This run uses the ASAP7 PDK with modified .lib files. The gates' delay, capacitance and power values were changed, so the results differ from those of the original ASAP7. The other PDK files (.lef, .gds, wire RC) are unchanged.

$ cat config.mk
export PLATFORM = asap7
export DESIGN_NAME = hazard_scoreboard
export DESIGN_NICKNAME = d
export VERILOG_FILES = /design/src/rtl/hazard_pkg.sv /design/src/rtl/hazard_src_match.sv /design/src/rtl/hazard_scoreboard.sv
export SDC_FILE = /design/constraint.sdc
export NUM_CORES = 1
export LEC_CHECK = 0
export BC_NLDM_LIB_FILES = /design/modified/asap7sc7p5t_AO_RVT_FF_nldm_211120.lib /design/modified/asap7sc7p5t_INVBUF_RVT_FF_nldm_220122.lib /design/modified/asap7sc7p5t_OA_RVT_FF_nldm_211120.lib /design/modified/asap7sc7p5t_SIMPLE_RVT_FF_nldm_211120.lib /design/modified/asap7sc7p5t_SEQ_RVT_FF_nldm_220123.lib
export BUFFER_PORTS_ARGS = -buffer_cell BUFx2_ASAP7_75t_R
export CORE_ASPECT_RATIO = 0.5
export CORE_MARGIN = 2
export CORE_UTILIZATION = 55
export CORNER = BC
export DETAILED_ROUTE_END_ITERATION = 8
export GPL_TIMING_DRIVEN = 1
export PLACE_DENSITY_LB_ADDON = 0.25
export SETUP_SLACK_MARGIN = 40.0
export SLEW_MARGIN = 20
export SYNTH_ARGS = -nofsm -noshare
export SYNTH_HDL_FRONTEND = slang
export SYNTH_HIERARCHICAL = 1
export SYNTH_MINIMUM_KEEP_SIZE = 0
export SYNTH_SLANG_ARGS = --single-unit
$ cat constraint.sdc
# times in ps, capacitances in fF
create_clock -name cpu_clk -period 468 [get_ports cpu_clk]
set_clock_uncertainty 20 [all_clocks]
set_input_delay 46.8 -clock cpu_clk [delete_from_list [all_inputs] [get_ports cpu_clk]]
set_output_delay 46.8 -clock cpu_clk [all_outputs]
set_load 10 [all_outputs]
$ cat src/rtl/hazard_pkg.sv
// Shared types and constants for the hazard/forwarding scoreboard.
package hazard_pkg;

  localparam int REG_ADDR_W = 5;
  localparam int FWD_NONE   = 0;

  // One in-flight instruction tracked after ID.
  typedef struct packed {
    logic                  valid;
    logic [REG_ADDR_W-1:0] rd;
    logic                  wen;
    logic                  is_load;
  } hz_entry_t;

endpackage

$ cat src/rtl/hazard_src_match.sv
// Compares one ID source operand against every tracked in-flight writer.
// Reports the youngest matching stage, whether a load there is still too
// young to forward, and whether the only producer is the WB stage.
module hazard_src_match
  import hazard_pkg::*;
#(
  parameter int DEPTH        = 3,
  parameter int LOAD_FWD_STG = 2,
  parameter int SEL_W        = 2
) (
  input  logic [REG_ADDR_W-1:0]  i_src,
  input  logic                   i_used,
  input  hz_entry_t [DEPTH-1:0]  i_entry,
  output logic [SEL_W-1:0]       o_idx,
  output logic                   o_hit,
  output logic                   o_load_young,
  output logic                   o_wb_only
);

  logic [DEPTH-1:0] w_match;

  // Raw per-stage match; x0 is hard-wired zero and never creates a hazard.
  always_comb begin
    for (int k = 0; k < DEPTH; k++) begin
      w_match[k] = i_used && (i_src != '0) && i_entry[k].valid &&
                   i_entry[k].wen && (i_entry[k].rd == i_src);
    end
  end

  // Scan oldest to youngest so the lowest matching stage is left in o_idx.
  always_comb begin
    o_idx        = '0;
    o_hit        = 1'b0;
    o_load_young = 1'b0;
    for (int k = DEPTH - 1; k >= 0; k--) begin
      if (w_match[k]) begin
        o_idx = SEL_W'(k);
        o_hit = 1'b1;
        if (i_entry[k].is_load && (k + 1 < LOAD_FWD_STG)) begin
          o_load_young = 1'b1;
        end
      end
    end
  end

  assign o_wb_only = o_hit && (o_idx == SEL_W'(DEPTH - 1));

endmodule

$ cat src/rtl/hazard_scoreboard.sv
// Hazard/forwarding controller: shift register of in-flight writers (EX..WB),
// registered per-source forward selects, load-use stall and ID WB bypass.
// Optional macro HAZARD_PERF_CNT_EN adds stall/forward performance counters;
// without it the counter ports are tied to zero.
module hazard_scoreboard
  import hazard_pkg::*;
#(
  parameter int NUM_SRC      = 3,
  parameter int DEPTH        = 3,
  parameter int LOAD_FWD_STG = 2,
  parameter int SEL_W        = 2
) (
  input  logic                          cpu_clk,
  input  logic                          cpu_rst,
  input  logic                          hold,
  input  logic                          flush,
  input  logic                          id_valid,
  input  logic [NUM_SRC*REG_ADDR_W-1:0] id_src_addr,
  input  logic [NUM_SRC-1:0]            id_src_used,
  input  logic [REG_ADDR_W-1:0]         id_rd,
  input  logic                          id_reg_write,
  input  logic                          id_is_load,
  output logic                          stall_id,
  output logic [NUM_SRC-1:0]            id_wb_bypass,
  output logic [NUM_SRC*SEL_W-1:0]      fwd_sel,
  output logic [31:0]                   stall_cnt,
  output logic [31:0]                   fwd_cnt
);

  hz_entry_t [DEPTH-1:0]      r_entry;
  logic [NUM_SRC*SEL_W-1:0]   r_fwd_sel;

  logic [SEL_W-1:0]           w_idx [NUM_SRC];
  logic [NUM_SRC-1:0]         w_hit;
  logic [NUM_SRC-1:0]         w_load_young;
  logic [NUM_SRC-1:0]         w_wb_only;
  logic                       w_issue;
  hz_entry_t                  w_new;
  logic [NUM_SRC*SEL_W-1:0]   w_fwd_next;

  for (genvar g = 0; g < NUM_SRC; g++) begin : g_src
    hazard_src_match #(
      .DEPTH       (DEPTH),
      .LOAD_FWD_STG(LOAD_FWD_STG),
      .SEL_W       (SEL_W)
    ) u_match (
      .i_src       (id_src_addr[g*REG_ADDR_W +: REG_ADDR_W]),
      .i_used      (id_src_used[g]),
      .i_entry     (r_entry),
      .o_idx       (w_idx[g]),
      .o_hit       (w_hit[g]),
      .o_load_young(w_load_young[g]),
      .o_wb_only   (w_wb_only[g])
    );
  end

  // A flushed instruction never stalls; the bubble it becomes is enough.
  assign stall_id     = id_valid && !flush && (|w_load_young);
  assign id_wb_bypass = w_wb_only;
  assign w_issue      = id_valid && !flush && !stall_id && !hold;
  assign fwd_sel      = r_fwd_sel;

  // Entry written into EX; a write to x0 is recorded as non-writing.
  always_comb begin
    w_new         = '0;
    w_new.valid   = 1'b1;
    w_new.rd      = id_rd;
    w_new.wen     = id_reg_write && (id_rd != '0);
    w_new.is_load = id_is_load;
  end

  // Matching stage k becomes stage k+1 once the reader reaches EX; a WB-only
  // producer is covered by the ID bypass instead of a forward.
  always_comb begin
    w_fwd_next = '0;
    for (int i = 0; i < NUM_SRC; i++) begin
      if (w_issue && w_hit[i] && !w_wb_only[i]) begin
        w_fwd_next[i*SEL_W +: SEL_W] = w_idx[i] + SEL_W'(1);
      end else begin
        w_fwd_next[i*SEL_W +: SEL_W] = SEL_W'(FWD_NONE);
      end
    end
  end

  // Advance the in-flight writer pipeline unless frozen.
  always_ff @(posedge cpu_clk) begin
    if (cpu_rst) begin
      r_entry <= '0;
    end else if (!hold) begin
      for (int k = DEPTH - 1; k > 0; k--) begin
        r_entry[k] <= r_entry[k-1];
      end
      r_entry[0] <= w_issue ? w_new : hz_entry_t'('0);
    end
  end

  // Forward selects for the instruction entering EX.
  always_ff @(posedge cpu_clk) begin
    if (cpu_rst) begin
      r_fwd_sel <= '0;
    end else if (!hold) begin
      r_fwd_sel <= w_fwd_next;
    end
  end

`ifdef HAZARD_PERF_CNT_EN
  logic [31:0] r_stall_cnt;
  logic [31:0] r_fwd_cnt;

  // Count stall cycles and forwarding issues; both wrap naturally.
  always_ff @(posedge cpu_clk) begin
    if (cpu_rst) begin
      r_stall_cnt <= '0;
      r_fwd_cnt   <= '0;
    end else begin
      if (!hold && stall_id) begin
        r_stall_cnt <= r_stall_cnt + 32'd1;
      end
      if (w_issue && (|w_fwd_next)) begin
        r_fwd_cnt <= r_fwd_cnt + 32'd1;
      end
    end
  end

  assign stall_cnt = r_stall_cnt;
  assign fwd_cnt   = r_fwd_cnt;
`else
  assign stall_cnt = '0;
  assign fwd_cnt   = '0;
`endif

endmodule

$ cat asap7_excerpts/config.mk
# Excerpt of asap7/config.mk
# A value set with ?= is a default, which the design's own settings replace.
export DONT_USE_CELLS          = *x1p*_ASAP7* *xp*_ASAP7*
export DONT_USE_CELLS          += SDF* ICG*
export PLACE_DENSITY ?= 0.60
export MIN_ROUTING_LAYER       ?= M2
export MIN_CLK_ROUTING_LAYER   ?= M4
export MAX_ROUTING_LAYER       ?= M7
$ cat asap7_excerpts/tech.lef
# Excerpt of asap7/lef/asap7_tech_1x_201209.lef
LAYER M1
  TYPE ROUTING ;
  DIRECTION VERTICAL ;
  PITCH 0.036 ;
  WIDTH 0.018 ;
END M1
LAYER M2
  TYPE ROUTING ;
  DIRECTION HORIZONTAL ;
  WIDTH 0.018 ;
  PITCH 0.045 0.036 ;
END M2
LAYER M3
  TYPE ROUTING ;
  DIRECTION VERTICAL ;
  PITCH 0.036 ;
  WIDTH 0.018 ;
END M3
LAYER M4
  TYPE ROUTING ;
  DIRECTION HORIZONTAL ;
  PITCH 0.048 ;
  WIDTH 0.024 ;
END M4
LAYER M5
  TYPE ROUTING ;
  DIRECTION VERTICAL ;
  PITCH 0.048 ;
  WIDTH 0.024 ;
END M5
LAYER M6
  TYPE ROUTING ;
  DIRECTION HORIZONTAL ;
  PITCH 0.064 ;
  WIDTH 0.032 ;
END M6
LAYER M7
  TYPE ROUTING ;
  DIRECTION VERTICAL ;
  PITCH 0.064 ;
  WIDTH 0.032 ;
  TYPE ROUTING ;
  DIRECTION VERTICAL ;
END M7
# Excerpt of asap7/lef/asap7sc7p5t_28_R_1x_220121a.lef
SITE asap7sc7p5t
  CLASS CORE ;
  SIZE 0.054 BY 0.270 ;
END asap7sc7p5t
$ cat asap7_excerpts/setRC.tcl
# Excerpt of asap7/setRC.tcl
# kohm/um and fF/um, for estimates until the routed wires are extracted.
set_layer_rc -layer M2 -resistance 4.62311E-02 -capacitance 1.84542E-01
set_layer_rc -layer M3 -resistance 3.63251E-02 -capacitance 1.53955E-01
set_layer_rc -layer M4 -resistance 2.03083E-02 -capacitance 1.89434E-01
set_layer_rc -layer M5 -resistance 1.93005E-02 -capacitance 1.71593E-01
set_layer_rc -layer M6 -resistance 1.18619E-02 -capacitance 1.76146E-01
set_layer_rc -layer M7 -resistance 1.25311E-02 -capacitance 1.47030E-01
set_wire_rc -signal -resistance 3.23151E-02 -capacitance 1.73323E-01
set_wire_rc -clock -resistance 5.13971E-02 -capacitance 1.44549E-01
$ cat asap7_excerpts/modified/cells.lib
/* Modified .lib (not the original ASAP7 values) */
/* Excerpt of the modified library that the flow read. Cells: for some kinds of gate, the type with
   the most instances after synthesis of run 1. It also covers part of the worst setup path after
   synthesis of run 1. Delay tables are given for some arcs of that path, cut to the rows and
   columns near its slews and loads. Where several tables fit an arc's edges, the slowest sets its
   delay; tables that set no delay on this path are left out. Further tables are examples, with
   their first few index points only. All files have the units and conditions of the first.
   Everything else is left out. */
/* /design/modified/asap7sc7p5t_AO_RVT_FF_nldm_211120.lib (modified) */
library (asap7sc7p5t_AO_RVT_FF_nldm_211120) {
  delay_model : table_lookup;
  capacitive_load_unit (1,ff);
  leakage_power_unit : "1pW";
  time_unit : "1ps";
  voltage_unit : "1V";
  nom_voltage : 0.77;
  lu_table_template (delay_template_7x7_x1) {
    variable_1 : input_net_transition;
    variable_2 : total_output_net_capacitance;
  }
  cell (AO22x1_ASAP7_75t_R) {
    area : 0.13122;
    leakage_power () {
      value : 79.7841;
    }
    pin (Y) {
      direction : output;
      function : "(A1 * A2) + (B1 * B2)";
      timing () {
        related_pin : "A1";
        timing_sense : positive_unate;
        timing_type : combinational;
        cell_rise (delay_template_7x7_x1) {
          index_1 ("5, 10");
          index_2 ("0.72, 1.44");
          values ( \
            "11.2098, 13.0024", \
            "11.9044, 13.6946" \
          );
        }
      }
    }
    pin (A1) {
      direction : input;
      capacitance : 0.365306;
    }
    pin (A2) {
      direction : input;
      capacitance : 0.396962;
    }
    pin (B1) {
      direction : input;
      capacitance : 0.386748;
    }
    pin (B2) {
      direction : input;
      capacitance : 0.410194;
    }
  }
}
/* /design/modified/asap7sc7p5t_INVBUF_RVT_FF_nldm_220122.lib (modified) */
library (asap7sc7p5t_INVBUF_RVT_FF_nldm_211120) {
  lu_table_template (delay_template_7x7_x1) {
    variable_1 : input_net_transition;
    variable_2 : total_output_net_capacitance;
  }
  power_lut_template (power_template_7x7_x1) {
    variable_1 : input_transition_time;
    variable_2 : total_output_net_capacitance;
  }
  cell (BUFx2_ASAP7_75t_R) {
    area : 0.0729;
    leakage_power () {
      value : 95.6765;
    }
    pin (Y) {
      direction : output;
      function : "A";
      timing () {
        related_pin : "A";
        timing_sense : positive_unate;
        timing_type : combinational;
        cell_rise (delay_template_7x7_x1) {
          index_1 ("20, 40, 80");
          index_2 ("1.44, 2.88");
          values ( \
            "11.2911, 12.8041", \
            "13.7397, 15.3014", \
            "16.8986, 18.547" \
          );
        }
      }
      internal_power () {
        related_pin : "A";
        rise_power (power_template_7x7_x1) {
          index_1 ("5, 10, 20");
          index_2 ("1.44, 2.88");
          values ( \
            "0.175739, 0.183759", \
            "0.170479, 0.177462", \
            "0.166013, 0.170892" \
          );
        }
      }
    }
    pin (A) {
      direction : input;
      capacitance : 0.744384;
    }
  }
  cell (INVx1_ASAP7_75t_R) {
    area : 0.04374;
    leakage_power () {
      value : 23.8098;
    }
    pin (Y) {
      direction : output;
      function : "!A";
      timing () {
        related_pin : "A";
        timing_sense : negative_unate;
        timing_type : combinational;
        cell_rise (delay_template_7x7_x1) {
          index_1 ("10, 20, 40");
          index_2 ("2.88, 5.76");
          values ( \
            "14.8541, 23.8216", \
            "18.9677, 27.9399", \
            "25.3, 36.1181" \
          );
        }
      }
    }
    pin (A) {
      direction : input;
      capacitance : 0.854645;
    }
  }
}
/* /design/modified/asap7sc7p5t_OA_RVT_FF_nldm_211120.lib (modified) */
library (asap7sc7p5t_OA_RVT_FF_nldm_211120) {
  lu_table_template (delay_template_7x7_x1) {
    variable_1 : input_net_transition;
    variable_2 : total_output_net_capacitance;
  }
  cell (OA211x2_ASAP7_75t_R) {
    area : 0.11664;
    leakage_power () {
      value : 81.3038;
    }
    pin (Y) {
      direction : output;
      function : "(A1 * B * C) + (A2 * B * C)";
      timing () {
        related_pin : "B";
        timing_sense : positive_unate;
        timing_type : combinational;
        when : "(A1 * !A2 * C)";
        cell_rise (delay_template_7x7_x1) {
          index_1 ("5, 10, 20");
          index_2 ("5.76, 11.52, 23.04, 46.08");
          values ( \
            "26.2539, 34.1614, 48.9187, 77.7911", \
            "27.2235, 35.1373, 49.8936, 78.7715", \
            "29.2485, 37.1466, 51.9018, 80.7816" \
          );
        }
      }
    }
    pin (A1) {
      direction : input;
      capacitance : 0.557401;
    }
    pin (A2) {
      direction : input;
      capacitance : 0.587532;
    }
    pin (B) {
      direction : input;
      capacitance : 0.450128;
    }
    pin (C) {
      direction : input;
      capacitance : 0.460679;
    }
  }
}
/* /design/modified/asap7sc7p5t_SIMPLE_RVT_FF_nldm_211120.lib (modified) */
library (asap7sc7p5t_SIMPLE_RVT_FF_nldm_250407) {
  lu_table_template (delay_template_7x7) {
    variable_1 : input_net_transition;
    variable_2 : total_output_net_capacitance;
  }
  power_lut_template (power_template_7x7) {
    variable_1 : input_transition_time;
    variable_2 : total_output_net_capacitance;
  }
  cell (AND2x2_ASAP7_75t_R) {
    area : 0.08748;
    cell_leakage_power : 68.5421;
    leakage_power () {
      value : 68.5421;
    }
    pin (Y) {
      direction : output;
      function : "(A * B)";
    }
    pin (A) {
      direction : input;
      capacitance : 0.582493;
    }
    pin (B) {
      direction : input;
      capacitance : 0.594321;
    }
  }
  cell (AND5x1_ASAP7_75t_R) {
    area : 0.11664;
    pin (Y) {
      direction : output;
      function : "(A * B * C * D * E)";
      timing () {
        related_pin : "D";
        timing_sense : positive_unate;
        timing_type : combinational;
        cell_rise (delay_template_7x7) {
          index_1 ("5, 10, 20");
          index_2 ("5.76, 11.52");
          values ( \
            "40.3434, 55.3058", \
            "41.0617, 56.0389", \
            "42.3063, 57.2643" \
          );
        }
      }
    }
    pin (A) {
      direction : input;
      capacitance : 0.582754;
    }
    pin (B) {
      direction : input;
      capacitance : 0.53667;
    }
    pin (C) {
      direction : input;
      capacitance : 0.535215;
    }
    pin (D) {
      direction : input;
      capacitance : 0.534883;
    }
    pin (E) {
      direction : input;
      capacitance : 0.577217;
    }
  }
  cell (NAND2x1_ASAP7_75t_R) {
    area : 0.08748;
    cell_leakage_power : 57.688;
    leakage_power () {
      value : 57.688;
    }
    pin (Y) {
      direction : output;
      function : "(!A) + (!B)";
      timing () {
        related_pin : "A";
        timing_sense : negative_unate;
        timing_type : combinational;
        cell_rise (delay_template_7x7) {
          index_1 ("5, 10");
          index_2 ("0.72, 1.44, 2.88");
          values ( \
            "6.35905, 8.0009, 11.1924", \
            "7.70306, 9.35472, 12.568" \
          );
        }
      }
    }
    pin (A) {
      direction : input;
      capacitance : 1.29478;
    }
    pin (B) {
      direction : input;
      capacitance : 1.29666;
    }
  }
  cell (NOR3x1_ASAP7_75t_R) {
    area : 0.16038;
    cell_leakage_power : 73.2149;
    leakage_power () {
      value : 73.2149;
    }
    pin (Y) {
      direction : output;
      function : "(!A * !B * !C)";
      timing () {
        related_pin : "A";
        timing_sense : negative_unate;
        timing_type : combinational;
        cell_rise (delay_template_7x7) {
          index_1 ("5, 10");
          index_2 ("0.72, 1.44, 2.88");
          values ( \
            "4.91183, 6.42306, 9.32835", \
            "5.90941, 7.44089, 10.3544" \
          );
        }
      }
    }
    pin (A) {
      direction : input;
      capacitance : 1.39217;
    }
    pin (B) {
      direction : input;
      capacitance : 1.3546;
    }
    pin (C) {
      direction : input;
      capacitance : 1.31648;
    }
  }
  cell (OR3x1_ASAP7_75t_R) {
    area : 0.08748;
    cell_leakage_power : 61.1576;
    leakage_power () {
      value : 61.1576;
    }
    pin (Y) {
      direction : output;
      function : "(A) + (B) + (C)";
      timing () {
        related_pin : "A";
        timing_sense : positive_unate;
        timing_type : combinational;
        cell_rise (delay_template_7x7) {
          index_1 ("5, 10, 20");
          index_2 ("0.72, 1.44");
          values ( \
            "6.98987, 8.44627", \
            "7.97454, 9.43278", \
            "9.31952, 10.7988" \
          );
        }
      }
    }
    pin (A) {
      direction : input;
      capacitance : 0.804045;
    }
    pin (B) {
      direction : input;
      capacitance : 0.75422;
    }
    pin (C) {
      direction : input;
      capacitance : 0.79491;
    }
  }
  cell (TIELOx1_ASAP7_75t_R) {
    area : 0.04374;
    cell_leakage_power : 1.99117;
    leakage_power () {
      value : 1.99117;
    }
    pin (L) {
      direction : output;
      function : "0";
    }
  }
  cell (XNOR2x1_ASAP7_75t_R) {
    area : 0.17496;
    pin (Y) {
      direction : output;
      function : "(A * B) + (!A * !B)";
      timing () {
        related_pin : "B";
        timing_sense : positive_unate;
        timing_type : combinational;
        when : "A";
        cell_rise (delay_template_7x7) {
          index_1 ("40, 80");
          index_2 ("0.72, 1.44");
          values ( \
            "15.811, 17.0136", \
            "18.7933, 20.03" \
          );
        }
      }
    }
    pin (A) {
      direction : input;
      capacitance : 1.81572;
    }
    pin (B) {
      direction : input;
      capacitance : 1.83518;
    }
  }
  cell (XNOR2x2_ASAP7_75t_R) {
    area : 0.16038;
    cell_leakage_power : 117.317;
    leakage_power () {
      value : 117.317;
    }
    pin (Y) {
      direction : output;
      function : "(A * B) + (!A * !B)";
      timing () {
        related_pin : "B";
        timing_sense : negative_unate;
        timing_type : combinational;
        when : "!A";
        cell_fall (delay_template_7x7) {
          index_1 ("5, 10");
          index_2 ("1.44, 2.88");
          values ( \
            "19.8936, 21.9953", \
            "20.8657, 22.9633" \
          );
        }
      }
      internal_power () {
        related_pin : "B";
        rise_power (power_template_7x7) {
          index_1 ("5, 10");
          index_2 ("1.44, 2.88, 5.76");
          values ( \
            "0.922507, 0.937066, 0.949421", \
            "0.913694, 0.927382, 0.940493" \
          );
        }
      }
    }
    pin (A) {
      direction : input;
      capacitance : 1.16882;
    }
    pin (B) {
      direction : input;
      capacitance : 1.09549;
    }
  }
}
/* /design/modified/asap7sc7p5t_SEQ_RVT_FF_nldm_220123.lib (modified) */
library (asap7sc7p5t_SEQ_RVT_FF_nldm_220123) {
  lu_table_template (delay_template_7x7) {
    variable_1 : input_net_transition;
    variable_2 : total_output_net_capacitance;
  }
  power_lut_template (passive_power_template_7x1) {
    variable_1 : input_transition_time;
  }
  cell (DFFHQNx1_ASAP7_75t_R) {
    area : 0.2916;
    leakage_power () {
      value : 186.866;
    }
    pin (QN) {
      direction : output;
      function : "IQN";
      timing () {
        related_pin : "CLK";
        timing_sense : non_unate;
        timing_type : rising_edge;
        cell_fall (delay_template_7x7) {
          index_1 ("5, 10, 20");
          index_2 ("1.44, 2.88");
          values ( \
            "33.6417, 39.0716", \
            "35.0781, 40.5093", \
            "37.6311, 43.0566" \
          );
        }
      }
    }
    pin (CLK) {
      direction : input;
      capacitance : 0.475029;
      internal_power () {
        when : "(!D * !QN)";
        fall_power (passive_power_template_7x1) {
          index_1 ("5, 10, 20");
          values ( \
            "0.364969, 0.362023, 0.359401" \
          );
        }
      }
    }
    pin (D) {
      direction : input;
      capacitance : 0.565429;
    }
    ff (IQN,IQNN) {
      clocked_on : "CLK";
      next_state : "!D";
    }
  }
}
Results with the modified .lib:
======== Use of the excerpt's cells after synthesis of run 1 ========
cells by type
  cell type                      number  area of all instances (um^2)
  BUFx2                          73      5.322
  INVx1                          37      1.618
  DFFHQNx1                       30      8.748
  NAND2x1                        25      2.187
  XNOR2x2                        24      3.849
  OA211x2                        19      2.216
  AND2x2                         17      1.487
  XNOR2x1                        12      2.100
  OR3x1                          7       0.612
  AO22x1                         6       0.787
  NOR3x1                         3       0.481
  AND5x1                         3       0.350
  TIELOx1                        1       0.044
  types not in the excerpt (18)  58      7.115
  total                          315     36.917

======== Slew, load and delay along the worst setup path after synthesis of run 1 ========
No wires, ideal clock.
start of the path
  path type ............................... reg2reg
  launch clock arrival .................... 0.0 ps
arc by arc
  cell type  arc        edge in and out  slew at the input (ps)  fanout  load capacitance (fF)  arc delay (ps)
  DFFHQNx1   CLK to QN  rise to fall     0.0                     2       2.15                   34.9
  INVx1      A to Y     fall to rise     19.7                    3       5.46                   26.9
  XNOR2x1    B to Y     rise to rise     41.7                    1       0.63                   15.8
  AND4x1     C to Y     rise to rise     12.5                    1       0.53                   20.3
  AND5x1     D to Y     rise to rise     8.7                     2       1.22                   29.1
  OA211x2    B to Y     rise to rise     14.3                    4       12.22                  36.9
  BUFx2      A to Y     rise to rise     39.2                    1       1.10                   13.3
  XNOR2x2    B to Y     rise to fall     5.1                     1       0.61                   18.7
  OA33x2     B2 to Y    fall to fall     5.3                     1       1.65                   25.0
  INVx2      A to Y     fall to rise     12.0                    1       0.57                   6.2
at the end point
  data arrival time ....................... 226.9 ps
  data required time ...................... 433.9 ps
  setup slack ............................. 206.9 ps

Results with the modified .lib:
==> impl_results.md, run 1 <==
- Outcome: complete, no violations
- Commonest non-fill, non-tap cell in the layout: TIELOx1
- # IOs: 104
- H-tree levels: 1
- Remaining antenna violation count: 0
- Share of layout cells above drive strength 1: 0.379
- Port bufs: 39
- R2R depth: 8
- CP Capture Type: output port
- CTS tree: built
- CP Data Required Time: 401 ps
- Post-route worst setup slack: 192 ps
- CTS max path bufs: 2
- TritonRoute pass-1 iters: 2
- Final setup vio count: 0
- Routability cong.: 0.568
- Multi-input gate area: 20.3 sq um
- M4 WL: 139 um
- Die height: 9.71 um
- Placement row count: 20
- Initial Util: 0.585
- Final instance area: 37.6 sq um
- Slowest stage delay, CP: 41 ps
- CP cell instances: INVx1 > XNOR2x1 > AND4x1 > AND5x1 > OA211x2 > BUFx2
- R2r startpoint: r_entry[19]$_SDFFE_PP0N_
- Via density: 6.41
- Sink Count: 28
- Fillers: 318
- Root buffer cell: BUFx4
- Most frequent cells in the layout: TIELOx1 (64), BUFx2 (39), INVx1 (35)
- Arr. time, crit path: 209 ps
- Final period utilization: 0.590
- Die Width: 15.4 um
- Maxcap violations: 0
- Hold buffer count at CTS: 0
- DRT iter0 DRCs: 39
- Hold Vio Cnt, Final: 0
- Wire length on M3: 290 um
- Synthesized area per cell: 0.117 sq um
- Total Routing Usage GR: 0.0609
- CP Class: reg2out
- Postcts setup bufs: 0
- Mapped Area: 35.8 sq um
- Post-placement setup slack: 223 ps
- Synth Warn #: 35
- Final Hold Slack: 4.82 ps
- Worst slew margin: 0.631
- Hold endpoint: fwd_sel[2]$_SDFFE_PP0N_
- TNS Setup: 0 ps
- Drc violations: 0
- FF+latch area: 8.16 sq um
- Leak Pwr: 0.0224 uW
- Hold path cells: 2
- Worst Min Path Start: cpu_rst
- Final #Nets: 369
- Min Tclk post-route: 276 ps
- Post-Route WL: 788 um
- DR WL/cell: 2.08 um
- PostCTS Resize Cnt: 0
- FMAX: 3620 MHz
- First-pass GRT wire length: 1.20 mm
- Total congestion overflow: 0
- DPL Wire Length: 670 um
- Peak VDD IR: 0.00202 V
- Worst skew pair latency: 28 ps
- Worst reg2reg path endpoint: fwd_sel[3]$_SDFFE_PP0N_
- Die footprint: 150 sq um
- Crit path max fanout: 4
- Core Box Area: 61.2 sq um
- CTS Buf Count: 3
- Final Max Slew Viols: 0
- Post-DP Area: 37.0 sq um
- Crit-path slowest cell: DFFHQNx1
- Vias in the first global route: 2200
- Worst R2R Setup Slack: 228 ps
- Synthesis-to-finish area growth: 4.88%
- N_diodes: 0
- Startpoint types: flop
- Slew @ Worst Pin: 118 ps
- Reg clk slew, reported paths: 16 ps
- Largest net degree at the start of global routing: 42
- Hold Crit Class: in2reg
- DRT M2 WL: 323 um
- RSZ-0062 raised after global routing: no
- Vias: 2422
- Pwr Density: 5030 mW/mm^2
- Mapped Cells: 307
-- metrics by stage --
| stage | util | cells | total power [uW] |
|---|---|---|---|
| final | 0.614 | 378 | 189 |
| after floorplan | - | 370 | 137 |
| after global routing | 0.614 | 378 | 195 |
| after global placement | 0.605 | 374 | 137 |
| after CTS | 0.614 | 378 | 189 |
| after detailed placement | 0.605 | 374 | 137 |
-- power by group --
part	internal [uW]	total (uW)	switching, uW	leakage [uW]
sequential	46.8	49.3	2.42	0.00567
combinational	20.5	87.9	67.4	0.0162
clock	23.4	51.8	28.4	0.000502
total	90.7	189	98.2	0.0224
-- worst max-delay path by stage --
stage / end / start / cells after the start / slack [ps]
after floorplan: fwd_sel[1]$_SDFFE_PP0N_ / r_entry[19]$_SDFFE_PP0N_ / 9 / 207
final: id_wb_bypass[1] / r_entry[19]$_SDFFE_PP0N_ / 6 / 192
after global routing: id_wb_bypass[1] / r_entry[19]$_SDFFE_PP0N_ / 6 / 187
after CTS: id_wb_bypass[1] / r_entry[19]$_SDFFE_PP0N_ / 6 / 192
after global placement: id_wb_bypass[1] / r_entry[20]$_SDFFE_PP0N_ / 6 / 227
after detailed placement: fwd_sel[3]$_SDFFE_PP0N_ / r_entry[19]$_SDFFE_PP0N_ / 8 / 223
-- critical path, delay by kind of cell, from the launching register on --
kind	cells	cell delay, ps
xor+xnor	1	16
flops	1	41
buf+inv	2	47
compound gates	1	25
simple gates	2	51
-- area by class of cell --
cell class	count	share of cell area
multi-input combinational	164	0.540
tie	64	0.0745
timing repair buffer	39	0.0756
inverter	39	0.0473
tap	40	0.0310
clock buffer	4	0.0144
sequential	28	0.217
-- flip-flops by register name (all words and copies together) (netlist names) --
name     count
fwd_sel      6
r_entry     22
-- per-layer routing --
layer,vias to the layer above,share of wire,global-route usage
M1,923,-,-
M2,1253,0.41,0.138
M3,217,0.37,0.0981
M4,29,0.18,0.0448
M5,0,0.044,0.0200
M6,0,0,0
M7,-,0,0
No activity file was read; power rests on OpenSTA's default activity.
==> run 2, diff against run 1 <==
Settings changed: CORE_UTILIZATION 55 to 52.
Clock period 468 ps to 285 ps, I/O delays scaled along.
Results with the modified .lib:
==> run 2 against run 1 <==
  * Routed wire length up 4.1%
  * Combinational power up 68%
  * Global-route usage up 0.14 points
  * Critical path depth unchanged
  * First-iteration DRC count up 64%
  * Worst setup slack worse by 150 ps
  * Highest routed layer unchanged
==> impl_results.md, run 2 (synthesized netlist as in run 1, its figures left out) <==
- Outcome: complete, no violations
- Port bufs: 39 (unchanged)
- Commonest non-fill, non-tap cell in the layout: TIELOx1
- Peak VDD IR: 0.00226 V (+12%)
- Flop pwr share: 0.260 (about the same)
- Remaining antenna violation count: 0 (unchanged)
- Reg clk slew, reported paths: 16 ps (about the same)
- Total Routing Usage GR: 0.0622 (+0.00138)
- Post-Route WL: 820 um (+4.1%)
- M4 WL: 118 um (-15%)
- Post-placement setup slack: 49.9 ps (-174 ps)
- Final period utilization: 0.853
- Share of layout cells above drive strength 1: 0.437 (+0.0583)
- Post-DP Area: 37.2 sq um (+0.31%)
- DR WL/cell: 2.06 um (-1.4%)
- Largest net degree at the start of global routing: 42 (unchanged)
- Drc violations: 0 (unchanged)
- DRT iter0 DRCs: 64 (+64%)
- CP Capture Type: output port
- Final Max Slew Viols: 0 (unchanged)
- Worst slew margin: 0.615 (-0.0155)
- Hold Crit Class: in2reg
- Vias: 2482 (+2.5%)
- CP Data Required Time: 237 ps (-165 ps)
- Routability cong.: 0.592 (+4.3%)
- Die height: 9.87 um (+1.7%)
- CP Class: reg2out
- CTS tree: built
- Max reg flops: 22 (unchanged)
- DPL Wire Length: 683 um (+1.9%)
- Die footprint: 155 sq um (+3.8%)
- Fillers: 368 (+16%)
- Die Width: 15.7 um (+2.1%)
- Slew @ Worst Pin: 123 ps (+4.95 ps)
- Leak Pwr: 0.0246 uW (+9.7%)
- First-pass GRT wire length: 1.26 mm (+5.5%)
- Final setup vio count: 0 (unchanged)
- Pwr Density: 7930 mW/mm^2 (+58%)
- Worst skew pair latency: 28 ps (about the same)
- Placement row count: 21 (+5.0%)
- Final #Nets: 388 (+5.1%)
- P_sw: 162 uW (+65%)
- Vias in the first global route: 2391 (+8.7%)
- Sink Count: 28 (unchanged)
- Hold Vio Cnt, Final: 0 (unchanged)
- N_diodes: 0 (unchanged)
- Clock power frac: 0.268 (-0.006)
- DRT M2 WL: 331 um (+2.5%)
- Switching share of power: 0.517 (-0.00281)
- Biggest register: r_entry
- TNS Setup: 0 ps (unchanged)
- Synthesis-to-finish area growth: 10.3%
- Int Power: 151 uW (+67%)
- Maxcap violations: 0 (unchanged)
- Via density: 6.22 (-2.9%)
- FMAX: 4110 MHz
- Core Box Area: 66.1 sq um (+8.0%)
- Arr. time, crit path: 195 ps (-15 ps)
- Most frequent cells in the layout: TIELOx1 (64), BUFx2 (44), DFFHQNx1 (28)
- Post-route worst setup slack: 42.0 ps (-150 ps)
- Wire length on M3: 328 um (+13%)
- CTS Buf Count: 3 (unchanged)
- CTS max path bufs: 2 (unchanged)
- H-tree levels: 1 (unchanged)
- Startpoint types: flop
- RSZ-0062 raised after global routing: yes
- TritonRoute pass-1 iters: 3 (+1)
- Initial Util: 0.542 (-0.0434)
- Root buffer cell: BUFx4
- Final core occ: 0.598 (-0.0159)
- Min Tclk post-route: 243 ps
- Final instance area: 39.5 sq um (+5.2%)
- Crit path max fanout: 3 (-1)
- Comb power frac: 0.473 (+0.008)
- Total congestion overflow: 0 (unchanged)
- # IOs: 104 (unchanged)
## run 2: routing by layer
layer  global-route usage  up-vias  part of all wire
M7                      0        -                 0
M6                      0        0                 0
M5                 0.0233        0             0.050
M4                 0.0382       39              0.14
M3                  0.109      180              0.40
M2                  0.137     1300              0.40
M1                      -      963                 -
## run 2: timing repair
action / CTS / global route
hold buffers: 9 / 0
gates resized for setup: 7 / 8
hold endpoints to repair: 10 / 0
setup buffers: 1 / 9
endpoints found under the setup margin: 4 / 4
pin swaps: 0 / 12
## run 2: critical path: stages, from the launching register on
cell and delay [ps]:
DFFHQNx1 42, INVx2 20, XNOR2x1 15, AND4x1 21
AND5x1 27, OA211x2 26, BUFx6f 12
## run 2: area by class of cell
| cell class | instances | area, sq um | area share |
|---|---|---|---|
| clock buffer | 4 | 0.539 | 0.0136 |
| inverter | 39 | 1.91 | 0.0483 |
| multi-input combinational | 164 | 20.3 | 0.513 |
| sequential | 28 | 8.16 | 0.206 |
| tap | 42 | 1.22 | 0.0310 |
| tie | 64 | 2.80 | 0.0708 |
| timing repair buffer | 58 | 4.61 | 0.117 |
## run 2: power by group through the flow
stage / sequential, uW / combinational [uW] / clock [uW]
after floorplan: 83.5 / 141 / 0
after global placement: 83.7 / 142 / 0
after detailed placement: 83.8 / 142 / 0
after CTS: 81.5 / 146 / 85.6
after global routing: 81.6 / 153 / 89.3
final: 81.4 / 148 / 84.0
## run 2: through the flow
| stage | cells | hold WS, ps | total power, uW |
|---|---|---|---|
| floorplan | 370 | 11.1 | 225 |
| global placement | 376 | 18.0 | 225 |
| detailed placement | 376 | 18.0 | 226 |
| CTS | 390 | 2.13 | 313 |
| global route | 399 | 2.68 | 324 |
| finish | 399 | 2.27 | 314 |
## run 2: worst paths after layout
check | startpoint | end | slack, ps | cells past startpoint
worst max-delay path | r_entry[20]$_SDFFE_PP0N_ | id_wb_bypass[0] | 42 | 6
worst min-delay path | cpu_rst | fwd_sel[4]$_SDFFE_PP0N_ | 2 | 4
worst max register to register | r_entry[20]$_SDFFE_PP0N_ | fwd_sel[3]$_SDFFE_PP0N_ | 46 | 9
worst min register to register | fwd_sel[4]$_SDFFE_PP0N_ | fwd_sel[4]$_SDFFE_PP0N_ | 23 | 3
==> run 3, diff against run 2 <==
Settings changed: CORE_MARGIN 2 to 1.2.
Results with the modified .lib:
==> run 3 against run 2 <==
  * Cell area rose by 0.22%
  * Clock power grew 0.7%
  * Cell count increased by 0.25%
  * Die area shrank 25%
  * Critical path type unchanged
  * Register-to-register slack improved by 3 ps
  * Highest routed layer unchanged
  * Sequential power about the same
  * Count of clock-buffer cells in the layout is the same
==> impl_results.md, run 3 (synthesized netlist as in run 1, its figures left out) <==
- Outcome: complete, no violations
- CP Class: reg2out
- Via density: 6.20 (-0.29%)
- Worst skew pair latency: 28 ps (about the same)
- First-pass GRT wire length: 1.13 mm (-11%)
- Cell family with most CP delay: simple AND/OR/NAND/NOR gates
- CP Data Required Time: 237 ps (about the same)
- Most frequent cells in the layout: TIELOx1 (64), BUFx2 (44), DFFHQNx1 (28)
- DPL Wire Length: 612 um (-10%)
- Final Max Slew Viols: 0 (unchanged)
- Maxcap violations: 0 (unchanged)
- Drc violations: 0 (unchanged)
- Routability cong.: 0.598 (+0.89%)
- Max reg flops: 22 (unchanged)
- CP Capture Type: output port
- Crit path max fanout: 4 (+1)
- TritonRoute pass-1 iters: 3 (unchanged)
- Post-Route WL: 744 um (-9.3%)
- Final instance area: 39.6 sq um (+0.22%)
- Crit-path slowest cell: DFFHQNx1
- Global Route M2 Usage: 0.165 (+0.0279)
- Final period utilization: 0.851 (-0.00205)
- CTS max path bufs: 2 (unchanged)
- Slowest stage delay, CP: 38 ps (-4 ps)
- Synthesis-to-finish area growth: 10.6%
- WP buf/inv: 2 (unchanged)
- FMAX: 4120 MHz (+0.24%)
- Pwr Density: 7960 mW/mm^2 (+0.39%)
- Arr. time, crit path: 194 ps (about the same)
- Sink Count: 28 (unchanged)
- Total congestion overflow: 0 (unchanged)
- Final #Nets: 389 (+0.26%)
- # IOs: 104 (unchanged)
- Total Routing Usage GR: 0.0746 (+0.0124)
- Final setup vio count: 0 (unchanged)
- Startpoint types: flop
- Min Tclk post-route: 242 ps (-0.583 ps)
- Remaining antenna violation count: 0 (unchanged)
- N_diodes: 0 (unchanged)
- H-tree levels: 1 (unchanged)
- GR peak layer: M2
- Reg clk slew, reported paths: 16 ps (about the same)
- CTS Buf Count: 3 (unchanged)
- Hold Crit Class: in2reg
- Post-DP Area: 37.2 sq um (unchanged)
- Vias: 2481 (-0.040%)
- FF+latch area: 8.16 sq um (unchanged)
- Hold Vio Cnt, Final: 0 (unchanged)
- DR WL/cell: 1.86 um (-9.5%)
- Initial Util: 0.542 (unchanged)
- Peak VDD IR: 0.00295 V (+30%)
- Root buffer cell: BUFx4
- Commonest non-fill, non-tap cell in the layout: TIELOx1
- Placement row count: 21 (unchanged)
- M3 usage: 0.140 (+0.0311)
- Vias in the first global route: 2438 (+2.0%)
- CTS tree: built
- Biggest register: r_entry
- Core Box Area: 66.1 sq um (unchanged)
- Die footprint: 117 sq um (-25%)
- Multi-input gate area: 20.3 sq um (unchanged)
- CP cell instances: INVx2 > XOR2x2 > OR4x1 > NOR3x1 > AND2x2 > OR3x1 > AND3x1 > BUFx3
- Fillers: 341 (-7.3%)
- Worst slew margin: 0.640 (+0.0243)
- Leak Pwr: 0.0246 uW (about the same)
- Port bufs: 39 (unchanged)
- DRT iter0 DRCs: 31 (-52%)
- RSZ-0062 raised after global routing: yes
- Die height: 8.27 um (-16%)
- Share of layout cells above drive strength 1: 0.439 (+0.00157)
- Slew @ Worst Pin: 115 ps (-7.79 ps)
- Largest net degree at the start of global routing: 42 (unchanged)
- TNS Setup: 0 ps (unchanged)
- Die Width: 14.1 um (-10%)
- M4 Usage GRT: 0.0361 (-0.00202)
==> run 3: changes by cell type in the layout (fill, tap and decap cells not counted), sizes merged <==
cell	change
BUF	+1
==> run 3: timing repair <==
action / CTS / global route
setup buffers: 1 / 10
pin swaps: 1 / 6
hold buffers: 9 / 0
gates resized for setup: 8 / 5
endpoints found under the hold margin: 10 / 0
endpoints found under the setup margin: 4 / 5
==> run 3: final timing paths <==
| check | slack [ps] | start | depth (start not counted) | end |
|---|---|---|---|---|
| worst max-delay path | 43 | r_entry[6]$_SDFFE_PP0N_ | 8 | stall_id |
| worst min-delay path | 3 | flush | 4 | fwd_sel[2]$_SDFFE_PP0N_ |
| worst max register to register | 48 | r_entry[19]$_SDFFE_PP0N_ | 10 | fwd_sel[5]$_SDFFE_PP0N_ |
| worst min register to register | 23 | fwd_sel[4]$_SDFFE_PP0N_ | 3 | fwd_sel[4]$_SDFFE_PP0N_ |
==> run 3: where the power goes <==
part           internal [uW]  switching, uW  leakage, uW
combinational           37.3            112       0.0184
clock                   38.4           46.2     0.000502
sequential              76.9           4.36      0.00567
total                    153            163       0.0246
==> run 3: layout make-up <==
type | count | area share
Multi-Input combinational cell | 164 | 0.512
Clock buffer | 4 | 0.0136
Inverter | 39 | 0.0482
Sequential cell | 28 | 0.206
Timing Repair Buffer | 59 | 0.118
Tap cell | 42 | 0.0309
Tie cell | 64 | 0.0706
==> run 3: per-stage QoR <==
stage / total power, uW / std cells / utilization / setup slack [ps] / hold slack (ps)
2_1_floorplan: 225 / 370 / - / 35.7 / 11.1
3_3_place_gp: 225 / 376 / 0.562 / 51.0 / 18.0
3_5_place_dp: 227 / 376 / 0.562 / 49.3 / 18.2
4_1_cts: 312 / 390 / 0.583 / 39.1 / 2.70
5_1_grt: 326 / 400 / 0.599 / 36.8 / 3.03
6_report: 316 / 400 / 0.599 / 42.5 / 2.67
==> run 3: per-layer routing <==
layer	up-vias	routed length (um)
M4	33	123
M7	-	0
M3	192	311
M5	0	35
M2	1293	273
M1	963	-
M6	0	0
==> run 3: tightest hold or removal path: cells and delay by family <==
family                 cells  cell delay (ps)
buffers and inverters      1                8
and+or+nand+nor            2               21
AOI/OAI and AO/OA          1                4
